$ cat src/rtl/rc4_pkg.sv
// Shared definitions for the RC4 PRGA engine.
//   rc4_state_e       : engine FSM states, one per cycle of the 9-cycle byte loop
//   RC4_DATA_W        : default byte width
//   RC4_S_DEPTH       : S permutation depth for the default byte width
//   RC4_CHAR_LO/HI    : default inclusive plaintext range ('a'..'z')
//   RC4_SPACE         : the space character, optionally accepted by the check
package rc4_pkg;

  localparam int unsigned RC4_DATA_W  = 8;
  localparam int unsigned RC4_S_DEPTH = 2 ** RC4_DATA_W;

  localparam logic [7:0] RC4_CHAR_LO = 8'h61;
  localparam logic [7:0] RC4_CHAR_HI = 8'h7A;
  localparam logic [7:0] RC4_SPACE   = 8'h20;

  typedef enum logic [3:0] {
    ST_IDLE,
    ST_RD_SI,
    ST_LAT_SI,
    ST_RD_SJ,
    ST_LAT_SJ,
    ST_WR_I,
    ST_WR_J,
    ST_RD_F,
    ST_LAT_F,
    ST_WR_DEC,
    ST_DONE
  } rc4_state_e;

endpackage

$ cat src/rtl/rc4_char_check.sv
// Combinational plaintext plausibility check on one byte.
//   data_i : candidate plaintext byte
//   pass_o : 1 if the byte is in [CHAR_LO, CHAR_HI], or is a space with
//            ALLOW_SPACE set; always 1 when CHECK_EN is 0
module rc4_char_check
  import rc4_pkg::*;
#(
  parameter int unsigned        DATA_W      = RC4_DATA_W,
  parameter bit                 CHECK_EN    = 1'b1,
  parameter logic [DATA_W-1:0]  CHAR_LO     = DATA_W'(RC4_CHAR_LO),
  parameter logic [DATA_W-1:0]  CHAR_HI     = DATA_W'(RC4_CHAR_HI),
  parameter bit                 ALLOW_SPACE = 1'b1
) (
  input  logic [DATA_W-1:0] data_i,
  output logic              pass_o
);

  localparam logic [DATA_W-1:0] SPACE_W = DATA_W'(RC4_SPACE);

  logic in_range;
  logic is_space;

  always_comb begin
    in_range = (data_i >= CHAR_LO) && (data_i <= CHAR_HI);
    is_space = ALLOW_SPACE && (data_i == SPACE_W);
    pass_o   = !CHECK_EN || in_range || is_space;
  end

endmodule

$ cat src/rtl/rc4_prga_engine.sv
// RC4 PRGA keystream generator and decryptor.
// Runs over an S permutation already left in the shared single-port S RAM by
// the KSA, performs the full RC4 swap in place, XORs the keystream with the
// encrypted-message ROM and writes plaintext to the decrypted-message RAM.
// Each byte takes 9 cycles (one FSM state per cycle). With CHECK_EN set, a
// byte outside the plausible character set is still written, then the run
// ends early with key_valid = 0.
//   clk, reset          : clock, synchronous active-high reset
//   start               : begin a run (only sampled in IDLE)
//   busy, done          : run in progress / one-cycle end-of-run pulse
//   key_valid           : every byte of the last run passed the check
//   s_addr/wdata/wren   : S RAM port, s_rdata returns one cycle later
//   msg_addr/msg_rdata  : encrypted ROM, one-cycle read latency
//   dec_addr/wdata/wren : decrypted RAM write port
module rc4_prga_engine
  import rc4_pkg::*;
#(
  parameter int unsigned        MSG_DEP     = 32,
  parameter int unsigned        DATA_W      = RC4_DATA_W,
  parameter bit                 CHECK_EN    = 1'b1,
  parameter logic [DATA_W-1:0]  CHAR_LO     = DATA_W'(RC4_CHAR_LO),
  parameter logic [DATA_W-1:0]  CHAR_HI     = DATA_W'(RC4_CHAR_HI),
  parameter bit                 ALLOW_SPACE = 1'b1,
  localparam int unsigned       MA_W        = (MSG_DEP > 1) ? $clog2(MSG_DEP) : 1
) (
  input  logic              clk,
  input  logic              reset,
  input  logic              start,
  output logic              busy,
  output logic              done,
  output logic              key_valid,
  output logic [DATA_W-1:0] s_addr,
  output logic [DATA_W-1:0] s_wdata,
  output logic              s_wren,
  input  logic [DATA_W-1:0] s_rdata,
  output logic [MA_W-1:0]   msg_addr,
  input  logic [DATA_W-1:0] msg_rdata,
  output logic [MA_W-1:0]   dec_addr,
  output logic [DATA_W-1:0] dec_wdata,
  output logic              dec_wren
);

  localparam logic [MA_W-1:0] K_LAST = MA_W'(MSG_DEP - 1);

  rc4_state_e        state_q, state_d;
  logic [DATA_W-1:0] i_q, i_d;
  logic [DATA_W-1:0] j_q, j_d;
  logic [MA_W-1:0]   k_q, k_d;
  logic [DATA_W-1:0] si_q, si_d;
  logic [DATA_W-1:0] sj_q, sj_d;
  logic [DATA_W-1:0] f_q, f_d;
  logic [DATA_W-1:0] enc_q, enc_d;
  logic              kv_q, kv_d;

  logic [DATA_W-1:0] dec_byte;
  logic              byte_pass;

  assign dec_byte = f_q ^ enc_q;

  rc4_char_check #(
    .DATA_W      (DATA_W),
    .CHECK_EN    (CHECK_EN),
    .CHAR_LO     (CHAR_LO),
    .CHAR_HI     (CHAR_HI),
    .ALLOW_SPACE (ALLOW_SPACE)
  ) u_char_check (
    .data_i (dec_byte),
    .pass_o (byte_pass)
  );

  always_ff @(posedge clk) begin
    if (reset) begin
      state_q <= ST_IDLE;
      i_q     <= '0;
      j_q     <= '0;
      k_q     <= '0;
      si_q    <= '0;
      sj_q    <= '0;
      f_q     <= '0;
      enc_q   <= '0;
      kv_q    <= 1'b0;
    end else begin
      state_q <= state_d;
      i_q     <= i_d;
      j_q     <= j_d;
      k_q     <= k_d;
      si_q    <= si_d;
      sj_q    <= sj_d;
      f_q     <= f_d;
      enc_q   <= enc_d;
      kv_q    <= kv_d;
    end
  end

  always_comb begin
    state_d   = state_q;
    i_d       = i_q;
    j_d       = j_q;
    k_d       = k_q;
    si_d      = si_q;
    sj_d      = sj_q;
    f_d       = f_q;
    enc_d     = enc_q;
    kv_d      = kv_q;
    done      = 1'b0;
    s_addr    = '0;
    s_wdata   = '0;
    s_wren    = 1'b0;
    msg_addr  = '0;
    dec_addr  = '0;
    dec_wdata = '0;
    dec_wren  = 1'b0;

    unique case (state_q)
      ST_IDLE: begin
        if (start) begin
          i_d     = '0;
          j_d     = '0;
          k_d     = '0;
          kv_d    = 1'b0;
          state_d = ST_RD_SI;
        end
      end
      ST_RD_SI: begin
        s_addr  = i_q + DATA_W'(1);
        i_d     = i_q + DATA_W'(1);
        state_d = ST_LAT_SI;
      end
      ST_LAT_SI: begin
        si_d    = s_rdata;
        j_d     = j_q + s_rdata;
        state_d = ST_RD_SJ;
      end
      ST_RD_SJ: begin
        s_addr  = j_q;
        state_d = ST_LAT_SJ;
      end
      ST_LAT_SJ: begin
        sj_d    = s_rdata;
        state_d = ST_WR_I;
      end
      ST_WR_I: begin
        s_addr  = i_q;
        s_wdata = sj_q;
        s_wren  = 1'b1;
        state_d = ST_WR_J;
      end
      ST_WR_J: begin
        s_addr  = j_q;
        s_wdata = si_q;
        s_wren  = 1'b1;
        state_d = ST_RD_F;
      end
      ST_RD_F: begin
        s_addr   = si_q + sj_q;
        msg_addr = k_q;
        state_d  = ST_LAT_F;
      end
      ST_LAT_F: begin
        f_d     = s_rdata;
        enc_d   = msg_rdata;
        state_d = ST_WR_DEC;
      end
      ST_WR_DEC: begin
        dec_addr  = k_q;
        dec_wdata = dec_byte;
        dec_wren  = 1'b1;
        // A failing byte ends the run, so reaching here with a pass on the
        // last byte means every byte passed.
        if (!byte_pass || (k_q == K_LAST)) begin
          kv_d    = byte_pass;
          state_d = ST_DONE;
        end else begin
          k_d     = k_q + MA_W'(1);
          state_d = ST_RD_SI;
        end
      end
      ST_DONE: begin
        done    = 1'b1;
        state_d = ST_IDLE;
      end
      default: state_d = ST_IDLE;
    endcase
  end

  assign busy      = (state_q != ST_IDLE);
  assign key_valid = kv_q;

endmodule

$ cat config.mk
export PLATFORM = ihp-sg13g2
export DESIGN_NAME = rc4_prga_engine
export DESIGN_NICKNAME = d
export VERILOG_FILES = /design/src/rtl/rc4_pkg.sv /design/src/rtl/rc4_char_check.sv /design/src/rtl/rc4_prga_engine.sv
export SDC_FILE = /design/constraint.sdc
export NUM_CORES = 1
export LEC_CHECK = 0
export BUFFER_PORTS_ARGS = -buffer_cell sg13g2_buf_2
export CAP_MARGIN = 40
export CORE_MARGIN = 20
export CORE_UTILIZATION = 55
export CTS_CLUSTER_SIZE = 8
export DETAILED_ROUTE_END_ITERATION = 10
export PLACE_DENSITY = 0.79
export SETUP_SLACK_MARGIN = 0.02
export SLEW_MARGIN = 20
export SYNTH_ARGS = -nofsm -noshare
export SYNTH_HDL_FRONTEND = slang
export SYNTH_SLANG_ARGS = --single-unit
$ cat constraint.sdc
create_clock -name clk -period 2.8 [get_ports clk]
set_clock_uncertainty 0.15 [all_clocks]
set_input_delay 0.42 -clock clk [delete_from_list [all_inputs] [get_ports clk]]
set_output_delay 0.42 -clock clk [all_outputs]
set_load 0.05 [all_outputs]
Yosys cells after proc, flatten, opt, wreduce, memory -nomap -nowiden
Index checks and enable logic that the tools add are counted.
Storage, ports and cells
  register bits after elaboration: 58
  input bits: 19
  output and inout bits: 39
  logic and storage cells: 66
Operators by class
  $add $sub $neg: 4
  order comparisons: 2
  eq/ne operators: 15
  mux-type cells: 20
  bitwise operators: 1
  reduce and logical (&&, ||, !) cells: 15
Operator list (number)
  8-bit case mux with 2 select lines: 3
  4-bit case mux with 10 select lines: 1
  8-bit case mux with 4 select lines: 1
  5-bit 2-to-1 mux: 4
  8-bit adder: 2
  4-bit by 3-bit equality test with 1-bit output (second input constant): 4
  8-bit 2-to-1 mux: 2
  4-bit equality test (second input constant): 3
  5-bit case mux with 2 select lines: 1
  8-bit by 1-bit adder with 8-bit output (second input constant): 1
  4-bit by 2-bit equality test with 1-bit output (second input constant): 2
  8-bit by 6-bit equality test with 1-bit output (second input constant): 1
  8-bit by 7-bit >= comparator with 1-bit output (second input constant): 1
  8-bit by 7-bit <= comparator with 1-bit output (second input constant): 1
  4-bit 2-to-1 mux: 2
  8-bit XOR: 1
  2-bit != test (second input constant): 3
  3-bit AND reduction: 2
  2-bit nonzero test: 3
  5-bit by 1-bit adder with 5-bit output (second input constant): 1
  5-bit equality test (second input constant): 1
  1-bit 2-to-1 mux: 5
  4-bit by 1-bit equality test with 1-bit output (second input constant): 1
  4-bit logical NOT: 1
  7 further kinds: 10

Logic depth before layout (Yosys ltp)
Gate-level depths: netlist of run 1.
  depth in word-level cells: 8
  depth in mapped cells: 9
  depth with buffers taken out: 6

By module
A second synthesis of run 1 with hierarchy kept.
Unflattened totals
  cell total of the unflattened synthesis: 517
  area, all modules: 7017.4 µm²
By module, submodules not included
  rc4_prga_engine: instances 1, cells an instance 507, area an instance 6903.1 µm², sequential area each 2841.4 µm²
  rc4_char_check: instances 1, cells an instance 10, area an instance 114.3 µm², sequential area each 0.0 µm²

Least setup slack after synthesis of run 1
No wires, ideal clock.
  kind: flip-flop to output port
  start: reg state_q[0]
  end: out s_addr[6]
  arrival time: 1311 ps
  required time: 2230 ps
  setup slack: 919 ps
  stages on the path, launching flop included: 10
  buffers on the path: 3
  cells stage by stage: dfrbpq_1 > buf_4 > nor2b_1 > buf_2 > nand3_1 > buf_4 > nor3_2 > and2_1 > a22oi_1 > o21ai_1
On the way
  word-level cells in the longest chain between the ends: 3
Ends and longest elaborated chain
  start, declared: line rc4_prga_engine.sv:45  | rc4_state_e state_q, state_d;
  start signal, assigned: line rc4_prga_engine.sv:83  | state_q <= state_d;
  4-bit by 3-bit equality test with 1-bit output or 4-bit by 2-bit equality test with 1-bit output (tied branches): line rc4_prga_engine.sv:114  | unique case (state_q)
  2-bit OR reduction (no source line)
  8-bit case mux with 4 select lines *: line rc4_prga_engine.sv:114
  end, declared: line rc4_prga_engine.sv:32  | output logic [DATA_W-1:0] s_addr,
Mark *: on every way between the ends. The rest lies on a longest branch, timed or not.

Worst setup path in the final report of run 1
Same ends and word-level chain as after synthesis.

==> results of run 1 <==
placed cells by master (no fill, tap or decap), types with 9 or more instances in the layout:
master	netlist	routed
nor4_1	11	11
nand3_1	22	22
buf_2	15	57
a22oi_1	24	24
and2_1	30	30
xnor2_1	26	26
o21ai_1	39	39
dfrbpq_1	58	58
nor3_1	11	11
buf_8	3	16
buf_1	33	35
or2_1	9	9
inv_1	19	25
nand2_1	93	93
xor2_1	11	11
a21oi_1	54	54
nor2_1	56	56
tiehi	1	58
cells by family after synthesis:
group,share of synthesized area
compound gates,0.168
flops,0.368
mux,0.00705
xor+xnor,0.0696
buf+inv,0.0769
simple gates,0.310
other cells,0.000940
worst register-to-register path: stages, from the launching register on:
cell      delay [ns]
dfrbpq_1        0.22
buf_1           0.14
nor2_1          0.14
buf_1           0.19
nand3_1         0.22
nor3_1          0.14
nand3_1         0.25
mux2_1          0.18
o21ai_1         0.04
flip-flops by register name (all words and copies together) (netlist names):
register,cells
enc_q,8
f_q,8
i_q,8
j_q,8
k_q,5
key_valid,1
si_q,8
sj_q,8
state_q,4
through the flow:
| step | hold slack (ns) | setup slack (ns) | utilization | area [µm²] | std cells |
|---|---|---|---|---|---|
| global route | 0.0913 | 0.157 | 0.660 | 8840 | 695 |
| global placement | 0.146 | 0.770 | 0.628 | 8420 | 672 |
| floorplan | 0.131 | 0.919 | - | 8130 | 634 |
| detailed placement | 0.152 | 0.682 | 0.628 | 8420 | 672 |
| CTS | 0.0924 | 0.325 | 0.660 | 8840 | 695 |
| finish | 0.102 | 0.335 | 0.660 | 8840 | 695 |
path summary, 6_finish.rpt:
kind,start,end,slack (ns),depth (start not counted)
max,state_q[0],s_addr[6],0.33,7
min,reset,j_q[1],0.10,2
max reg2reg,state_q[1],k_q[1],0.99,8
min reg2reg,f_q[1],f_q[1],0.16,2
area by class of cell:
cell class | count | area share
multi-input combinational | 445 | 0.484
inverter | 19 | 0.0117
timing repair buffer | 92 | 0.0872
clock inverter | 6 | 0.00369
tie | 58 | 0.0476
sequential | 58 | 0.321
clock buffer | 17 | 0.0443
metal layers:
metal	share of wire	global-route usage
Metal3	0.41	0.129
Metal2	0.55	0.241
Metal4	0.037	0
Metal5	0.00049	0
power groups by stage:
| stage | Clock, mW | Sequential (mW) | Combinational, mW |
|---|---|---|---|
| 2_1_floorplan | 0 | 1.20 | 0.274 |
| 3_3_place_gp | 0 | 1.23 | 0.298 |
| 3_5_place_dp | 0 | 1.23 | 0.307 |
| 4_1_cts | 0.700 | 1.22 | 0.309 |
| 5_1_grt | 0.737 | 1.23 | 0.346 |
| 6_report | 0.692 | 1.22 | 0.315 |
==> impl_metrics.env, run 1 <==
export IMPL_status="finished with violations"
export IMPL_violations="fanout limit"
export IMPL_avgSynthCellArea_um2=13.4
export IMPL_detail_route_antenna_nets=0
export IMPL_dieArea_um2=25100
export IMPL_row_count=30
export IMPL_total_power_mw=2.23
export IMPL_io_pins=58
export IMPL_startpoint_type="flop"
export IMPL_clock_sinks=58
export IMPL_synthTopCellsByCount="93 x nand2_1, 58 x dfrbpq_1, 56 x nor2_1, 54 x a21oi_1, 39 x o21ai_1"
export IMPL_drt_metal2_wl_um=8910
export IMPL_synth_warnings=1
export IMPL_synth_cell_area_um2=7720
export IMPL_post_drt_wl_per_cell_um=23.3
export IMPL_p_sw_frac=0.229
export IMPL_synth_flop_cell="dfrbpq_1"
export IMPL_avgViaCountPerCell=6.16
export IMPL_synth_area_leaders="dfrbpq_1 37%, nand2_1 8.7%, a21oi_1 6.3%"
export IMPL_relSlewSlack=0.817
export IMPL_drv_fanout=1
export IMPL_clock_path_buffers=2
export IMPL_die_h_um=158
export IMPL_worst_path_buf_inv=1
export IMPL_crit_chain="nor2b_1 -> nand3_1 -> nor3_2 -> and2_1 -> a22oi_1 -> o21ai_1 -> buf_2"
export IMPL_hold_class="primary input to flop"
export IMPL_hold_violations=0
export IMPL_cts_max_level=4
export IMPL_antenna_found_initial=0
export IMPL_endpoint_kind="output pin"
export IMPL_worstPathRequired_ns=2.23
export IMPL_taps=0
export IMPL_leakagePower_nw=317
export IMPL_nFillCells=730
export IMPL_p_int_mw=1.72
export IMPL_synth_most_common_cell="nand2_1"
export IMPL_p_switching_mw=0.511
export IMPL_cts_tree="built"
export IMPL_grt_max_degree=17
export IMPL_ys_seq_elements=58
export IMPL_wl_metal3_um=6670
export IMPL_tightest_slew_ns=0.460
export IMPL_hold_buffers=0
export IMPL_yosys_area_top_type_share=0.368
export IMPL_area_growth_pct=14.5
export IMPL_fin_setup_tns_ns=0
export IMPL_cts_resized=0
export IMPL_timing_critical_path_max_delay_family="simple AND/OR/NAND/NOR gates"
export IMPL_insertedDiodeCount=0
export IMPL_first_iter_violations=338
export IMPL_rsz0062_at_grt="no"
export IMPL_period_minus_slack_ns=2.47
export IMPL_gp_congestion=0.507
export IMPL_synth_top_area_cell="dfrbpq_1"
export IMPL_drive_gt1_frac=0.119
export IMPL_clk_pin_slew_worst_paths_ns=0.03
export IMPL_p_clk_frac=0.310
export IMPL_max_freq_mhz=406
export IMPL_setup_viol_count_final=0
export IMPL_max_stage_delay_ns=0.40
export IMPL_drt_total_wl_um=16200
export IMPL_core_area_um2=13400
export IMPL_cts_setup_buffers=0
export IMPL_drc=0
export IMPL_grt_pass1_wl_um=26400
export IMPL_synth_cell_types=35
export IMPL_seq_power_share=0.549
export IMPL_seq_area_um2=2840
export IMPL_multiInputGateArea_um2=4280
export IMPL_p_per_area_nw_per_um2=252
export IMPL_drv_cap=0
export IMPL_share_comb_of_total_power=0.141
export IMPL_seq_area_frac_synth=0.368
export IMPL_nets=710
export IMPL_synthCells=577
export IMPL_hpwl_um=12700
export IMPL_grt_pass1_vias=4145
export IMPL_port_buffer_count=57
export IMPL_start_util=0.577
export IMPL_maxSlewViolCount=0
export IMPL_finalCritPeriodShare=0.880
export IMPL_slowest_stage="nand3_1"
export IMPL_cp_arrival_ns=1.90
export IMPL_wl_metal4_um=605
export IMPL_overflow=0
export IMPL_cts_root_buf="buf_4"
export IMPL_vdd_drop_max_mv=4.33
export IMPL_critical_path_peak_fanout=8
export IMPL_vias=4284
export IMPL_clk_latency_ns=0.33
export IMPL_die_w_um=158
export IMPL_cts_buffers=17
export IMPL_grt_usage=0.0890
export IMPL_dr_pass1_iters=5
export IMPL_path_class="flop to output pin"
No activity file was read; power rests on OpenSTA's default activity.
==> inputs of run 2 (changes only) <==
--- a/config.mk
+++ b/config.mk
@@ -8,10 +8,11 @@
 export BUFFER_PORTS_ARGS = -buffer_cell sg13g2_buf_2
 export CAP_MARGIN = 40
 export CORE_MARGIN = 20
-export CORE_UTILIZATION = 55
+export CORE_UTILIZATION = 54
 export CTS_CLUSTER_SIZE = 8
 export DETAILED_ROUTE_END_ITERATION = 10
-export PLACE_DENSITY = 0.79
+export MAX_ROUTING_LAYER = Metal4
+export PLACE_DENSITY = 0.81
 export SETUP_SLACK_MARGIN = 0.02
 export SLEW_MARGIN = 20
 export SYNTH_ARGS = -nofsm -noshare
==> constraint.sdc (replaced) <==
create_clock -name clk -period 2.05 [get_ports clk]
set_clock_uncertainty 0.15 [all_clocks]
set_input_delay 0.3075 -clock clk [delete_from_list [all_inputs] [get_ports clk]]
set_output_delay 0.3075 -clock clk [all_outputs]
set_load 0.05 [all_outputs]
==> run 2 against run 1 <==
- the run still ends with fanout limit unresolved
- sequential cell count did not move
- first-iteration DRC count fell by 15%
- final cell count rose by 4.2%
- cell area rose by 4.3%
- sequential share of layout area fell by 1.2 points
- wire length rose by 5.8%
- power rose by 38%
- clock power rose by 34%
- hold slack got worse by 0.050 ns
- critical path type unchanged
- critical endpoint is now s_addr[5]
==> impl_metrics.env, run 2 (same netlist as run 1, synthesis figures left out) <==
export IMPL_endpoint_kind="output pin"
export IMPL_critical_path_peak_fanout=6
export IMPL_wl_metal3_um=6780
export IMPL_status="finished with violations"
export IMPL_vias=4391
export IMPL_cts_tree="built"
export IMPL_cts_buffers=17
export IMPL_r2r_slack_ns=0.40
export IMPL_wl_metal4_um=893
export IMPL_tightest_slew_ns=0.508
export IMPL_avgViaCountPerCell=6.06
export IMPL_timing_critical_path_max_delay_family="compound AO/OA/AOI/OAI gates"
export IMPL_final_cell_mix="93 x nand2_1, 58 x tiehi, 58 x buf_2, 55 x nor2_1, 53 x a21oi_1"
export IMPL_violations="fanout limit"
export IMPL_drt_metal2_wl_um=9460
export IMPL_stdcell_count=724
export IMPL_port_buffer_count=57
export IMPL_die_h_um=160
export IMPL_cts_max_level=4
export IMPL_grt_max_degree=17
export IMPL_path_common_cell="o21ai_1"
export IMPL_drc=0
export IMPL_worst_path_buf_inv=1
export IMPL_dieArea_um2=25500
export IMPL_period_minus_slack_ns=1.97
export IMPL_slowest_stage="dfrbpq_2"
export IMPL_worstPathRequired_ns=1.59
export IMPL_top_usage_layer="Metal2"
export IMPL_reg2reg_from="state_q[2]"
export IMPL_finalCritPeriodShare=0.960
export IMPL_drv_cap=0
export IMPL_cts_root_buf="buf_4"
export IMPL_clk_latency_ns=0.33
export IMPL_die_w_um=160
export IMPL_taps=0
export IMPL_r2r_end="j_q[3]"
export IMPL_max_freq_mhz=508
export IMPL_pre_cts_slack_ns=0.304
export IMPL_leakagePower_nw=310
export IMPL_final_common_cell="nand2_1"
export IMPL_maxSlewViolCount=0
export IMPL_max_stage_delay_ns=0.20
export IMPL_clock_path_buffers=2
export IMPL_row_count=30
export IMPL_startpoint_type="flop"
export IMPL_fin_setup_tns_ns=0
export IMPL_crit_chain="or2_1 -> a221oi_1 -> o21ai_1 -> o21ai_1 -> xnor2_1 -> o21ai_1 -> buf_4"
export IMPL_worst_r2r_cell_count=7
export IMPL_grt_usage=0.124
export IMPL_setup_slack_ns=0.0818
export IMPL_overflow=0
export IMPL_post_route_util=0.683
export IMPL_clk_pin_slew_worst_paths_ns=0.03
export IMPL_hpwl_um=13100
export IMPL_gp_congestion=0.625
export IMPL_hold_violations=0
export IMPL_drt_total_wl_um=17100
export IMPL_first_iter_violations=287
export IMPL_numPlacedInstances=675
export IMPL_grtUsagemetal4=0.000532
export IMPL_cp_depth=7
export IMPL_hold_start="s_rdata[6]"
export IMPL_hold_class="primary input to flop"
export IMPL_grt_pass1_vias=4122
export IMPL_start_util=0.572
export IMPL_grt_use_metal3=0.123
export IMPL_core_area_um2=13500
export IMPL_metal2_usage=0.249
export IMPL_p_per_area_nw_per_um2=333
export IMPL_nFillCells=702
export IMPL_path_class="flop to output pin"
export IMPL_hold_end="sj_q[6]"
export IMPL_vdd_drop_max_mv=7.43
export IMPL_clock_sinks=58
export IMPL_setup_viol_count_final=0
export IMPL_io_pins=58
export IMPL_antenna_found_initial=0
export IMPL_drive_gt1_frac=0.141
export IMPL_grt_pass1_wl_um=26800
export IMPL_area_growth_pct=19.4
export IMPL_rsz0062_at_grt="yes"
export IMPL_dr_pass1_iters=4
export IMPL_cp_arrival_ns=1.51
export IMPL_insertedDiodeCount=0
export IMPL_nets=739
export IMPL_post_drt_wl_per_cell_um=23.7
export IMPL_relSlewSlack=0.798
export IMPL_detail_route_antenna_nets=0
export IMPL_drv_fanout=1
export IMPL_hold_depth=3
run 2: cell type report:
class | count | area [µm²] | share of cell area
multi-input cells | 445 | 4290 | 0.465
flip-flops and latches | 58 | 2850 | 0.309
repair buffers | 121 | 1120 | 0.122
tie cells | 58 | 421 | 0.0457
clock buffers | 17 | 392 | 0.0425
inverters | 19 | 105 | 0.0114
clock inverters | 6 | 32.7 | 0.00354
run 2: worst max path at each step:
stage,start,to,slack (ns)
2_1_floorplan,state_q[0],s_addr[6],0.28
3_3_place_gp,i_q[0],s_addr[7],0.35
3_5_place_dp,state_q[0],s_addr[6],0.30
4_1_cts,state_q[0],s_addr[1],0.02
5_1_grt,si_q[1],s_addr[5],-0.02
6_report,si_q[1],s_addr[5],0.08
run 2: metal layers:
| metal | vias to the layer above | part of all wire |
|---|---|---|
| Metal1 | 2239 | - |
| Metal2 | 1991 | 0.55 |
| Metal3 | 161 | 0.40 |
| Metal4 | 0 | 0.052 |
| Metal5 | - | 0 |
run 2: stage by stage:
step | instance area [µm²] | hold WS, ns | total power, mW
finish | 9220 | 0.0521 | 3.07
global route | 9220 | 0.0260 | 3.18
CTS | 9070 | 0.00314 | 3.06
detailed placement | 8440 | 0.153 | 2.11
global placement | 8440 | 0.146 | 2.09
floorplan | 8130 | 0.131 | 2.01
run 2: report_power, final:
group / switching (mW) / internal, mW
registers: 0.0605 / 1.61
logic: 0.303 / 0.168
clock network: 0.334 / 0.595
run 2: tightest hold or removal path: cells and delay by family:
family / cells / cell delay (ns)
buf+inv: 1 / 0.09
simple gates: 1 / 0.04
compound gates: 1 / 0.05
run 2: timing repair:
| item | 4_1_cts | 5_1_grt |
|---|---|---|
| setup buffers | 7 | 10 |
| hold buffers | 8 | 1 |
| endpoints found under the setup margin | 4 | 22 |
| resized for setup | 1 | 18 |
| endpoints found under the hold margin | 9 | 1 |
| pin swaps | 3 | 11 |
==> inputs of run 3 (changes only) <==
--- a/config.mk
+++ b/config.mk
@@ -8,13 +8,14 @@
 export BUFFER_PORTS_ARGS = -buffer_cell sg13g2_buf_2
 export CAP_MARGIN = 40
 export CORE_MARGIN = 20
-export CORE_UTILIZATION = 54
+export CORE_UTILIZATION = 53
 export CTS_CLUSTER_SIZE = 8
 export DETAILED_ROUTE_END_ITERATION = 10
 export MAX_ROUTING_LAYER = Metal4
-export PLACE_DENSITY = 0.81
+export PLACE_DENSITY = 0.8
 export SETUP_SLACK_MARGIN = 0.02
 export SLEW_MARGIN = 20
 export SYNTH_ARGS = -nofsm -noshare
 export SYNTH_HDL_FRONTEND = slang
+export SYNTH_HIERARCHICAL = 1
 export SYNTH_SLANG_ARGS = --single-unit
==> run 3 against run 2 <==
- the run ends with fanout limit, setup timing unresolved
- sequential share of layout area up 2.1 points
- die area shrank 5.6%
- clock power grew 2%
- global-route usage shrank 0.18 points
- sequential cell count stayed put
- critical endpoint is now s_addr[6]
- largest power group unchanged
==> impl_metrics.env, run 3 <==
export IMPL_cts_max_level=4
export IMPL_taps=0
export IMPL_detail_route_antenna_nets=0
export IMPL_synthCells=517
export IMPL_seq_area_frac_synth=0.405
export IMPL_die_w_um=155
export IMPL_final_cell_mix="96 x nand2_1, 58 x tiehi, 56 x buf_2, 53 x a21oi_1, 51 x dfrbpq_1"
export IMPL_gp_congestion=0.586
export IMPL_die_h_um=155
export IMPL_clock_path_buffers=2
export IMPL_avgSynthCellArea_um2=13.6
export IMPL_dr_pass1_iters=4
export IMPL_post_drt_wl_per_cell_um=22.7
export IMPL_antenna_found_initial=0
export IMPL_startpoint_type="flop"
export IMPL_pre_cts_slack_ns=0.206
export IMPL_setup_slack_ns=-0.0746
export IMPL_nets=684
export IMPL_p_sw_frac=0.188
export IMPL_synth_warnings=4
export IMPL_insertedDiodeCount=0
export IMPL_final_common_cell="nand2_1"
export IMPL_cp_arrival_ns=1.67
export IMPL_synth_flop_cell="dfrbpq_1"
export IMPL_vdd_drop_max_mv=5.13
export IMPL_relSlewSlack=0.837
export IMPL_synth_area_leaders="dfrbpq_1 40%, nand2_1 10%, a21oi_1 7.0%"
export IMPL_placed_cell_area_um2=7810
export IMPL_nFillCells=622
export IMPL_synthTopCellsByCount="99 x nand2_1, 58 x dfrbpq_1, 54 x a21oi_1, 48 x nor2_1, 36 x o21ai_1"
export IMPL_drv_cap=0
export IMPL_cts_buffers=17
export IMPL_grt_pass1_vias=3727
export IMPL_rsz0062_at_grt="yes"
export IMPL_post_route_util=0.687
export IMPL_synth_most_common_cell="nand2_1"
export IMPL_ys_seq_elements=58
export IMPL_clk_latency_ns=0.34
export IMPL_cts_tree="built"
export IMPL_io_pins=58
export IMPL_avgViaCountPerCell=5.91
export IMPL_hold_class="primary input to flop"
export IMPL_tightest_slew_ns=0.409
export IMPL_drt_metal2_wl_um=8170
export IMPL_start_util=0.558
export IMPL_port_buffer_count=57
export IMPL_wl_metal3_um=6040
export IMPL_hold_violations=0
export IMPL_area_growth_pct=23.1
export IMPL_dieArea_um2=24000
export IMPL_hpwl_um=11500
export IMPL_grt_max_degree=17
export IMPL_yosys_area_top_type_share=0.405
export IMPL_cts_root_buf="buf_4"
export IMPL_grt_usage=0.122
export IMPL_grt_pass1_wl_um=23900
export IMPL_leakagePower_nw=293
export IMPL_drt_total_wl_um=15200
export IMPL_core_area_um2=12600
export IMPL_max_freq_mhz=471
export IMPL_p_switching_mw=0.518
export IMPL_hold_ws_ns=0.0311
export IMPL_clock_sinks=58
export IMPL_final_area_um2=8640
export IMPL_synth_top_area_cell="dfrbpq_1"
export IMPL_path_class="flop to output pin"
export IMPL_first_iter_violations=297
export IMPL_synth_cell_area_um2=7020
export IMPL_maxSlewViolCount=0
export IMPL_critical_path_peak_fanout=5
export IMPL_p_int_mw=2.24
export IMPL_finalCritPeriodShare=1.04
export IMPL_worstPathRequired_ns=1.59
export IMPL_drv_fanout=1
export IMPL_setup_viol_count_final=3
export IMPL_clk_pin_slew_worst_paths_ns=0.03
export IMPL_synth_cell_types=33
export IMPL_p_per_area_nw_per_um2=319
export IMPL_endpoint_kind="output pin"
export IMPL_vias=3953
export IMPL_status="finished with violations"
export IMPL_period_minus_slack_ns=2.12
export IMPL_overflow=0
export IMPL_wl_metal4_um=988
export IMPL_share_comb_of_total_power=0.079
export IMPL_seq_power_share=0.577
export IMPL_row_count=29
export IMPL_fin_setup_tns_ns=-0.112
export IMPL_drive_gt1_frac=0.154
export IMPL_drc=0
export IMPL_p_clk_frac=0.344
export IMPL_violations="fanout limit, setup timing"
run 3: cell types whose count changed after synthesis, moves of 4 or more:
cell / delta
nand3_1: -18
and2_1: -15
nor2b_1: +13
xnor2_1: -12
buf_2: -10
nor4_1: -9
xor2_1: +9
nor2_1: -8
nand2_1: +6
a22oi_1: -5
inv_1: +4
run 3: worst paths after layout:
kind	cells after the start	to	slack, ns	start
hold reg to reg	2	f_q[0]	0.16	f_q[0]
hold / removal	3	sj_q[1]	0.03	s_rdata[1]
setup reg to reg	7	j_q[7]	0.31	j_q[1]
setup / recovery	10	s_addr[6]	-0.07	si_q[1]
run 3: area by class of cell:
type	count	area, µm²	area share
multi-input cells	394	3770	0.437
clock buffers	17	392	0.0454
clock inverters	6	32.7	0.00378
flip-flops and latches	58	2850	0.330
inverters	23	127	0.0147
repair buffers	113	1040	0.120
tie cells	58	421	0.0487
run 3: layer usage:
layer   global-route usage  part of all wire
Metal5                   -                 0
Metal4            0.000771             0.065
Metal3               0.125              0.40
Metal2               0.241              0.54
run 3: metrics by stage:
| step | total power [mW] | cells |
|---|---|---|
| final | 2.75 | 669 |
| after global routing | 2.84 | 669 |
| after CTS | 2.75 | 650 |
| after detailed placement | 1.79 | 617 |
| after global placement | 1.79 | 617 |
| after floorplan | 1.74 | 574 |
run 3: worst max-delay path, stage by stage (launching register included):
cell and delay [ns]:
dfrbpq_2 0.20, a22oi_1 0.15, nor3_2 0.09, a221oi_1 0.15, buf_2 0.15, buf_1 0.08, nor2_2 0.04, and3_1 0.09
a221oi_1 0.09, nand4_1 0.15, buf_4 0.14
run 3: timing repair:
item                                    CTS  global route
resized for setup                        12            15
pin swaps                                 3            13
setup buffers                             2            19
endpoints found under the setup margin   15            29
endpoints found under the hold margin     8             0
hold buffers                              8             0
run 3: power by group through the flow:
stage | sequential [mW] | clock (mW) | combinational (mW)
final | 1.59 | 0.947 | 0.218
after CTS | 1.59 | 0.963 | 0.205
after global placement | 1.60 | 0 | 0.188
after global routing | 1.59 | 1.01 | 0.241
after detailed placement | 1.60 | 0 | 0.193
after floorplan | 1.59 | 0 | 0.154
run 3: cells by family (layout without fill, tap and decap cells):
logic type	Yosys count	after routing	synth area share
and+or+nand+nor	234	234	0.279
AOI/OAI and AO/OA	125	125	0.177
buffers and inverters	64	159	0.0649
DFF	58	58	0.405
xor gates and xnor gates	34	34	0.0703
other	1	58	0.00103
muxes	1	1	0.00259
